===== config.mk =====
export PLATFORM = asap7
export DESIGN_NAME = io_ctrl
export DESIGN_NICKNAME = d
export VERILOG_FILES = /design/src/rtl/io_ctrl.sv
export SDC_FILE = /design/constraint.sdc
export NUM_CORES = 1
export LEC_CHECK = 0
export BUFFER_PORTS_ARGS = -buffer_cell BUFx4_ASAP7_75t_R
export CORE_UTILIZATION = 47
export CORNER = TC
export DETAILED_ROUTE_END_ITERATION = 12
export PLACE_DENSITY = 0.71
export SYNTH_ARGS = -nofsm -noshare
export SYNTH_HDL_FRONTEND = slang
export SYNTH_SLANG_ARGS = --single-unit

===== constraint.sdc =====
# times in ps, capacitances in fF
create_clock -name CLK -period 375 [get_ports CLK]
set_clock_uncertainty 15 [all_clocks]
set_input_delay 112.5 -clock CLK [delete_from_list [all_inputs] [get_ports CLK]]
set_output_delay 112.5 -clock CLK [all_outputs]
set_load 0.5 [all_outputs]

===== src/rtl/io_ctrl.sv =====
// io_ctrl: memory-mapped I/O window 0xFFF0-0xFFFE on the CPU data-memory port.
// Synchronizes/debounces push-keys, synchronizes switches, captures sticky
// key-press events and holds the HEX/LEDR/LEDG output registers.
// Optional macro IO_TIMER_EN compiles in a free-running tick timer at 0xFFF6.
//
// Ports:
//   CLK      system clock, all state updates on posedge
//   RESET_N  asynchronous active-low reset
//   ADDR     data address (ADDR[0] ignored)
//   DIN      store data
//   WE       store strobe, qualified by SEL
//   SEL      combinational window select (ADDR[15:4] == 12'hFFF)
//   DOUT     combinational read data
//   KEY      raw keys, 0 = pressed
//   SW       raw switches
//   HEX      seven-segment value (4 nibbles)
//   LEDR     red LEDs
//   LEDG     green LEDs
module io_ctrl #(
    parameter int unsigned DBITS    = 16,
    parameter int unsigned DEBOUNCE = 50000,
    parameter int unsigned TICK_DIV = 50000
) (
    input  logic             CLK,
    input  logic             RESET_N,
    input  logic [DBITS-1:0] ADDR,
    input  logic [DBITS-1:0] DIN,
    input  logic             WE,
    output logic             SEL,
    output logic [DBITS-1:0] DOUT,
    input  logic [3:0]       KEY,
    input  logic [9:0]       SW,
    output logic [15:0]      HEX,
    output logic [9:0]       LEDR,
    output logic [7:0]       LEDG
);

    localparam int unsigned CW = $clog2(DEBOUNCE);

    // Register index within the window (word-addressed, ADDR[0] dropped)
    logic [2:0] reg_idx;
    logic       wr;
    logic       unused_addr0;

    assign reg_idx      = ADDR[3:1];
    assign SEL          = &ADDR[DBITS-1:4];
    assign wr           = WE & SEL;
    assign unused_addr0 = ADDR[0];

    // Two-flop synchronizers; key flops hold the inverted key so 1 = pressed
    logic [3:0] kmeta, ksync;
    logic [9:0] swmeta, swsync;

    always_ff @(posedge CLK or negedge RESET_N) begin
        if (!RESET_N) begin
            kmeta  <= '0;
            ksync  <= '0;
            swmeta <= '0;
            swsync <= '0;
        end else begin
            kmeta  <= ~KEY;
            ksync  <= kmeta;
            swmeta <= SW;
            swsync <= swmeta;
        end
    end

    // Per-key debounce: counter runs while ksync disagrees with kstable
    logic [3:0]         kstable, kstable_nxt;
    logic [3:0][CW-1:0] dcnt, dcnt_nxt;
    logic [3:0]         kedge, kedge_nxt, w1c;

    always_comb begin
        kstable_nxt = kstable;
        dcnt_nxt    = '0;
        for (int i = 0; i < 4; i++) begin
            if (ksync[i] != kstable[i]) begin
                if (dcnt[i] == CW'(DEBOUNCE - 1)) begin
                    kstable_nxt[i] = ksync[i];
                end else begin
                    dcnt_nxt[i] = dcnt[i] + CW'(1);
                end
            end
        end
    end

    // Sticky press capture; a coincident set beats the write-1-to-clear
    always_comb begin
        w1c       = (wr && reg_idx == 3'd2) ? DIN[3:0] : 4'b0;
        kedge_nxt = (kedge & ~w1c) | (kstable_nxt & ~kstable);
    end

    always_ff @(posedge CLK or negedge RESET_N) begin
        if (!RESET_N) begin
            kstable <= '0;
            dcnt    <= '0;
            kedge   <= '0;
        end else begin
            kstable <= kstable_nxt;
            dcnt    <= dcnt_nxt;
            kedge   <= kedge_nxt;
        end
    end

    // Output registers
    always_ff @(posedge CLK or negedge RESET_N) begin
        if (!RESET_N) begin
            HEX  <= '0;
            LEDR <= '0;
            LEDG <= '0;
        end else if (wr) begin
            case (reg_idx)
                3'd4:    HEX  <= DIN[15:0];
                3'd5:    LEDR <= DIN[9:0];
                3'd6:    LEDG <= DIN[7:0];
                default: ;
            endcase
        end
    end

`ifdef IO_TIMER_EN
    localparam int unsigned PW = $clog2(TICK_DIV);

    // Prescaled tick timer; a load restarts the prescaler and beats a tick
    logic [PW-1:0] presc;
    logic [15:0]   timer;

    always_ff @(posedge CLK or negedge RESET_N) begin
        if (!RESET_N) begin
            presc <= '0;
            timer <= '0;
        end else if (wr && reg_idx == 3'd3) begin
            presc <= '0;
            timer <= DIN[15:0];
        end else if (presc == PW'(TICK_DIV - 1)) begin
            presc <= '0;
            timer <= timer + 16'd1;
        end else begin
            presc <= presc + PW'(1);
        end
    end
`endif

    // Combinational read mux
    logic [15:0] rdata;

    always_comb begin
        rdata = 16'hDEAD;
        if (SEL) begin
            case (reg_idx)
                3'd0:    rdata = {12'b0, kstable};
                3'd1:    rdata = {6'b0, swsync};
                3'd2:    rdata = {12'b0, kedge};
`ifdef IO_TIMER_EN
                3'd3:    rdata = timer;
`endif
                3'd4:    rdata = HEX;
                3'd5:    rdata = {6'b0, LEDR};
                3'd6:    rdata = {8'b0, LEDG};
                default: rdata = 16'hDEAD;
            endcase
        end
    end

    assign DOUT = DBITS'(rdata);

endmodule


==> results.yml, run 1 <==
run_status:
  status: "finished, violations left"
  violations: "negative setup slack"
pwr:
  power.density_mw_per_mm2: 6200
  p_leak_nw: 93.3
  ir_drop_uv: 2880
  power_mw: 0.748
cells_and_area:
  drive_above_1_share_pct: 26.6
  ff_latch_area_sq_um: 50.8
  multi_input_area_sq_um: 38.5
  fillers: 972
  area_delta_synth_final_pct: 28.5
  final_area_sq_um: 121
  nNetsFinal: 916
  utilization_pct: 60.9
  n_antenna_cell: 0
sta:
  setup_violations: 17
  finalSetupTns_ps: -392
  finalMaxSlewViolations: 0
  slew_headroom_pct: 48.8
  hold_viol_final: 0
  hold_slack_ps: 22.0
  post-route-period-util_pct: 108
  rsz0062_at_grt: "true"
  fin_crit_ps: 405
  tightest_slew_ps: 164
  max_clock_freq_ghz: 2.47
  worst_slack_ps: -29.7
global_route:
  grt_max_degree: 48
  grt_use_m2_pct: 21.1
  top_usage_layer: "M2"
  overflow: 0
  gr-usage-m4_pct: 2.42
  grt_use_total_pct: 9.07
  grt_pass1_vias: 6362
  gr-usage-m3_pct: 18.0
  grt_pass1_wl_um: 3100
clock_tree:
  clkSlewWorstSetupHoldPaths_ps: 15
  clock_path_buffers: 2
  h-tree-depth: 4
  cts_root_buf: "BUFx4"
  cts_inserted_buffers: 17
  cts_sinks: 134
  cts_hold_buf: 0
  insertion_delay_ps: 84
  cts_tree: "built"
yosys:
  synth_common_cells: "DFFASRHQNx1 (134), AND3x1 (78), INVx1 (77)"
  synthesis.area_sq_um: 93.9
  yosysMostFrequentCell: "DFFASRHQNx1"
  synth_ff_type: "DFFASRHQNx1"
  yosys_warnings: 1
  syn_inst: 610
  yosys.area.top_type: "DFFASRHQNx1"
  synth_top_area_share_pct: 54.1
  avgSynthCellArea_sq_um: 0.154
  synthDistinctLibCells: 34
  async_flop_share_pct: 100
  ys_seq_area_share_pct: 54.1
  yosys_register_bits: 134
  netlist_top_cells_area: "DFFASRHQNx1 (54%), AND3x1 (7.3%), AO21x1 (4.0%)"
routing:
  wirelength_um: 1900
  dr.pass1.iters: 4
  drc_errors: 0
  wl_per_cell_um: 1.93
  drtAntennaViolNets: 0
  via_per_inst: 6.86
  vias: 6750
  drt_iter0_drc: 207
die:
  start_util_pct: 47.4
  die-area_sq_um: 260
  die_w_um: 16.1
  core-area_sq_um: 198
  die_h_um: 16.1
  ioPinCount: 100
  rows: 52
worst_hold_path:
  hold_class: "primary input to flop"
flow_run:
  maxCapViolations: 0
place:
  dp_hpwl_um: 1440
  placed_area_sq_um: 114
  port_buffers: 98
  routabilityCongestion: 0.594
critical_path:
  worstSetupPathType: "primary input to primary output"
  path_cells: "BUFx6f, AND4x1, AND2x4, NAND3x2, BUFx3, AO21x1, BUFx4f"
  crit_fanout: 7
  cp-start-kind: "primary input"
  worstPathArrival_ps: 277
  slowest_delay_ps: 38
  critPathSlowestCell: "AND4x1"
  end_kind: "primary output"
  required_ps: 248
## timing repair
action,4_1_cts,5_1_grt
setup endpoints to repair,16,17
setup buffers,5,0
resized for setup,45,1
pin swaps,14,4
## kinds of logic after synthesis
family / after synthesis / synth area share, %
other: 1 / 0.0466
xor gates and xnor gates: 15 / 2.58
AOI/OAI and AO/OA: 115 / 13.5
DFF: 134 / 54.1
buffers and inverters: 101 / 5.54
and+or+nand+nor: 244 / 24.2
## cell type report
class                   count  share of cell area, %
clock buffers              20                   3.17
well taps                 104                   2.51
flip-flops and latches    134                   42.1
tie cells                 134                   4.86
multi-input cells         374                   31.9
clock inverters            12                   1.12
repair buffers            129                   11.4
inverters                  77                   2.87
## final timing paths
| kind | startpoint | to | slack, ps | cells after the start |
|---|---|---|---|---|
| min in group asynchronous | RESET_N | swmeta[6] | 31 | 1 |
| min | SW[0] | swmeta[0] | 22 | 1 |
| max reg2reg | dcnt[32] | dcnt[46] | 55 | 4 |
| max in group asynchronous | RESET_N | dcnt[44] | 211 | 2 |
| max | ADDR[5] | DOUT[9] | -30 | 7 |
| min reg2reg | swmeta[4] | swsync[4] | 28 | 1 |
## critical path: cells and delay by family
kind,cells,cell delay (ps)
AOI/OAI and AO/OA,1,25
buffers and inverters,3,56
and+or+nand+nor,3,82
## cells in the final DEF (no fill, tap or decap), types with 2 or more instances in the layout
master,n
AOI21x1,7
BUFx6f,13
TIEHIx1,134
OAI21x1,25
AO21x1,43
INVx3,4
INVx1,74
INVx6,3
BUFx3,19
OR3x2,2
XOR2x2,11
OA21x2,9
AND2x2,16
DFFASRHQNx1,134
NOR2x1,5
OR5x1,14
AO22x1,7
AND4x2,2
XNOR2x2,3
INVx4,4
OAI22x1,9
OR2x2,8
AO32x1,3
BUFx4f,22
AND4x1,9
AND3x1,74
BUFx10,17
OA211x2,8
NOR3x1,2
OR4x1,32
OR3x1,31
NAND2x1,40
AND3x4,3
INVx5,2
BUFx4,76
## metal layers
metal / wire (um) / up-vias
M1: - / 2513
M2: 706 / 3691
M3: 952 / 462
M4: 170 / 84
M5: 70 / 0
M6: 0 / 0
M7: 0 / -
## sequential cells by signal (all words and copies together), names as in the netlist, 8 cells and up
| name | flops |
|---|---|
| HEX | 16 |
| swsync | 10 |
| dcnt | 64 |
| LEDR | 10 |
| swmeta | 10 |
| LEDG | 8 |
## power breakdown
part | switching, mW | internal (mW)
sequential | 0.00737 | 0.266
combinational | 0.0375 | 0.0288
clock | 0.182 | 0.226
total | 0.227 | 0.521
## through the flow
| step | cells | setup WS [ps] |
|---|---|---|
| after floorplan | 743 | -0.846 |
| after global placement | 947 | -55.5 |
| after detailed placement | 947 | -57.3 |
| after CTS | 984 | -29.6 |
| after global routing | 984 | -33.8 |
| final | 984 | -29.7 |
No activity file was read; power rests on OpenSTA's default activity.
==> inputs of run 2 (changes only) <==
- GPL_TIMING_DRIVEN: unset -> 0
- clock period: 375 -> 350 ps (I/O delays scaled with it)
==> results.yml, run 2 (synthesis gave the netlist of run 1 again) <==
critical_path:
  crit_fanout: 5
  worstPathArrival_ps: 281
  critPathSlowestCell: "AND4x1"
  cp-start-kind: "primary input"
  worstSetupPathType: "primary input to primary output"
  timing.rr.start: "dcnt[17]"
  path_buf_inv: 3
  path_cells: "BUFx6f, AND4x1, AND2x4, NAND3x2, BUFx6f, OR4x1, BUFx4f"
  crit_path_start: "ADDR[13]"
  cp_top_family: "simple AND/OR/NAND/NOR gates"
  slowest_delay_ps: 39
  path_common_cell: "BUFx6f"
  required_ps: 230
  end_kind: "primary output"
cells_and_area:
  top_regs: "dcnt: 64 flops, HEX: 16 flops"
  nNetsFinal: 926
  n_antenna_cell: 0
  largest_reg_flops: 64
  drive_above_1_share_pct: 27.6
  area_delta_synth_final_pct: 30.3
  largest_register: "dcnt"
  final_cell_mix: "DFFASRHQNx1 (134), TIEHIx1 (134), INVx1 (74), AND3x1 (74), BUFx4 (73)"
routing:
  wl_per_cell_um: 1.97
  vias: 6858
  drc_errors: 0
  wirelength_um: 1960
  dr.pass1.iters: 4
  via_per_inst: 6.90
  drtAntennaViolNets: 0
  drt_iter0_drc: 231
run_status:
  status: "finished, violations left"
  violations: "negative setup slack"
place:
  routabilityCongestion: 0.591
  place_ws_ps: -79.4
  port_buffers: 97
  dp_hpwl_um: 1400
clock_tree:
  cts_inserted_buffers: 17
  cts_sinks: 134
  insertion_delay_ps: 84
  cts_tree: "built"
  cts_root_buf: "BUFx4"
  clkSlewWorstSetupHoldPaths_ps: 16
  h-tree-depth: 4
  clock_path_buffers: 2
sta:
  hold_viol_final: 0
  tightest_slew_ps: 94.1
  fin_crit_ps: 401
  max_clock_freq_ghz: 2.50
  worst_slack_ps: -50.5
  rsz0062_at_grt: "true"
  slew_headroom_pct: 70.6
  setup_violations: 17
  post-route-period-util_pct: 114
  finalMaxSlewViolations: 0
  finalSetupTns_ps: -663
die:
  die_w_um: 16.1
  die_h_um: 16.1
  rows: 52
  start_util_pct: 47.4
  ioPinCount: 100
  die-area_sq_um: 260
  core-area_sq_um: 198
global_route:
  overflow: 0
  grt_pass1_vias: 6422
  grt_pass1_wl_um: 3170
  grt_max_degree: 135
  grt_use_total_pct: 9.33
pwr:
  p_leak_nw: 97.4
  ir_drop_uv: 3540
  power.density_mw_per_mm2: 6590
flow_run:
  maxCapViolations: 0
worst_hold_path:
  holdCritStartpoint: "SW[1]"
  hold_class: "primary input to flop"
## run 2: report_power, final
group	switching, mW	internal [mW]
registers	0.00757	0.285
logic	0.0407	0.0345
clock network	0.185	0.253
total	0.233	0.573
## run 2: path summary, 6_finish.rpt
check	endpoint	slack, ps	cells past startpoint
min in group asynchronous	HEX[13]	17	2
worst min-delay path	swmeta[1]	14	1
worst min register to register	swsync[6]	27	1
worst max register to register	dcnt[27]	34	5
worst max-delay path	DOUT[3]	-51	7
max in group asynchronous	dcnt[5]	189	4
## run 2: timing repair
action	4_1_cts	5_1_grt
gates cloned	1	0
hold buffers	0	1
setup buffers	11	2
pin swaps	18	11
resized for setup	58	8
hold endpoints to repair	0	1
setup endpoints to repair	16	16
## run 2: layout make-up
class,count,area [sq um]
plain buffers,24,2.57
flip-flops and latches,134,50.8
fillers,997,75.5
repair buffers,115,13.2
clock inverters,10,0.831
tie cells,134,5.86
well taps,104,3.03
inverters,77,3.48
clock buffers,22,4.13
multi-input cells,374,38.4
## run 2: worst reg2reg max path: stages, from the launching register on
cell and delay (ps):
DFFASRHQNx1 76, OR5x1 73, OR4x1 45, BUFx2 30, XOR2x2 38, AND2x2 19
## run 2: metal layers
metal / up-vias / track usage [%] / share of wire (%) / routed length, um
M6: 0 / 0 / 0 / 0
M7: - / 0 / 0 / 0
M2: 3743 / 21.3 / 35 / 679
M4: 85 / 2.75 / 10 / 199
M5: 0 / 2.80 / 3.2 / 62
M3: 497 / 19.0 / 52 / 1020
M1: 2533 / - / - / -
## run 2: metrics by stage
stage                     hold WS (ps)  utilization, %  total power [mW]  cell area, sq um  instances
final                             13.9            61.8             0.806               122        994
after global routing              7.49            61.8             0.830               122        994
after CTS                         11.5            61.0             0.804               121        988
after detailed placement          32.2            57.1             0.362               113        944
after global placement            32.0            57.1             0.362               113        944
after floorplan                   31.6               -             0.334               100        743
==> inputs of run 3 (changes only) <==
==> constraint.sdc (replaced) <==
# times in ps, capacitances in fF
create_clock -name CLK -period 350 [get_ports CLK]
set_clock_uncertainty 15 [all_clocks]
set_input_delay 70 -clock CLK [delete_from_list [all_inputs] [get_ports CLK]]
set_output_delay 70 -clock CLK [all_outputs]
set_load 0.5 [all_outputs]
==> results.yml, run 3 (synthesis gave the netlist of run 1 again) <==
critical_path:
  cp_top_family: "simple AND/OR/NAND/NOR gates"
  critPathSlowestCell: "OR4x1"
  worstSetupPathType: "primary input to primary output"
  regToRegSetupSlack_ps: 31
  path_buf_inv: 3
  timing.rr.start: "dcnt[16]"
  required_ps: 265
  crit_fanout: 5
  cp-start-kind: "primary input"
  slowest_delay_ps: 44
  worstPathArrival_ps: 263
  end_kind: "primary output"
  path_cells: "BUFx4, AND4x1, AND2x4, NAND3x2, BUFx6f, OR4x1, BUFx4f"
  reg2regPathDepth: 5
  r2r-end: "dcnt[27]"
die:
  die-area_sq_um: 260
  ioPinCount: 100
  die_w_um: 16.1
  rows: 52
  start_util_pct: 47.4
  core-area_sq_um: 198
  die_h_um: 16.1
cells_and_area:
  n_antenna_cell: 0
  nNetsFinal: 948
  area_delta_synth_final_pct: 30.5
  largest_reg_flops: 64
  fillers: 990
  top_regs: "dcnt: 64 flops, HEX: 16 flops"
  final_cell_mix: "DFFASRHQNx1 (134), TIEHIx1 (134), BUFx4 (95)"
  largest_register: "dcnt"
  utilization_pct: 61.9
  drive_above_1_share_pct: 28.7
  multi_input_area_sq_um: 38.3
  ff_latch_area_sq_um: 50.8
sta:
  setup_violations: 0
  hold_viol_final: 0
  max_clock_freq_ghz: 2.87
  worst_slack_ps: 1.75
  post-route-period-util_pct: 99.5
  tightest_slew_ps: 105
  fin_crit_ps: 348
  finalMaxSlewViolations: 0
  rsz0062_at_grt: "true"
  hold_slack_ps: 5.41
  slew_headroom_pct: 67.2
  finalSetupTns_ps: 0
routing:
  via_per_inst: 6.89
  wl_per_cell_um: 1.92
  drt_iter0_drc: 233
  wirelength_um: 1950
  drtAntennaViolNets: 0
  m2_length_um: 679
  route.m4.wl_um: 190
  vias: 7005
  wl_m3_um: 1000
  drc_errors: 0
  dr.pass1.iters: 4
clock_tree:
  cts_tree: "built"
  cts_root_buf: "BUFx4"
  cts_sinks: 134
  h-tree-depth: 4
  clock_path_buffers: 2
  clkSlewWorstSetupHoldPaths_ps: 15
  insertion_delay_ps: 83
  cts_inserted_buffers: 17
place:
  routabilityCongestion: 0.589
  dp_hpwl_um: 1390
  port_buffers: 97
  place_ws_ps: -22.7
pwr:
  p_leak_nw: 95.6
  power.density_mw_per_mm2: 6810
  ir_drop_uv: 3160
global_route:
  grt_pass1_vias: 6395
  grt_max_degree: 135
  grt_use_total_pct: 9.08
  overflow: 0
  grt_pass1_wl_um: 3090
worst_hold_path:
  holdPathEnd: "LEDG[7]"
  hold_class: "primary input to flop"
  holdPathStages: 2
  holdCritStartpoint: "DIN[7]"
flow_run:
  maxCapViolations: 0
run_status:
  status: "finished clean"
[run 3: through the flow]
step                instance area (sq um)  instances  power, mW
CTS                                   121       1007      0.834
finish                                123       1016      0.835
global placement                      113        944      0.360
global route                          123       1016      0.858
floorplan                            99.7        743      0.333
detailed placement                    113        944      0.362
[run 3: worst max-delay path by stage]
stage | start | end | depth (start not counted) | slack, ps
after global routing | ADDR[12] | DOUT[3] | 7 | -3
after detailed placement | ADDR[3] | DOUT[6] | 7 | -23
after global placement | ADDR[3] | DOUT[4] | 7 | -21
after floorplan | ADDR[2] | DOUT[13] | 5 | 34
after CTS | ADDR[3] | DOUT[3] | 6 | 0.4
final | ADDR[13] | DOUT[3] | 7 | 2
[run 3: power by group]
part | switching [mW] | internal (mW) | leakage (nW) | total (mW)
sequential | 0.00769 | 0.285 | 20.3 | 0.293
clock | 0.184 | 0.284 | 7.76 | 0.468
combinational | 0.0408 | 0.0327 | 67.6 | 0.0736
total | 0.232 | 0.602 | 95.6 | 0.835
[run 3: area by class of cell]
type | instances | share of cell area [%]
plain buffers | 24 | 1.65
clock buffers | 25 | 3.84
clock inverters | 7 | 0.547
inverters | 77 | 2.77
multi-input cells | 374 | 31.3
flip-flops and latches | 134 | 41.5
well taps | 104 | 2.48
tie cells | 134 | 4.78
repair buffers | 137 | 11.2
[run 3: metal layers]
layer	global-route usage (%)	part of all wire, %	vias to the layer above
M5	2.91	3.5	4
M2	20.1	35	3864
M6	0	0	4
M1	-	-	2578
M7	0	0.10	-
M4	2.81	9.8	88
M3	18.7	52	467
[run 3: repair_timing]
action | CTS | global route
resized for setup | 13 | 9
gates cloned | 1 | 0
pin swaps | 0 | 7
hold endpoints to repair | 14 | 24
hold buffers | 28 | 2
endpoints found under the setup margin | 15 | 11
setup buffers | 2 | 5
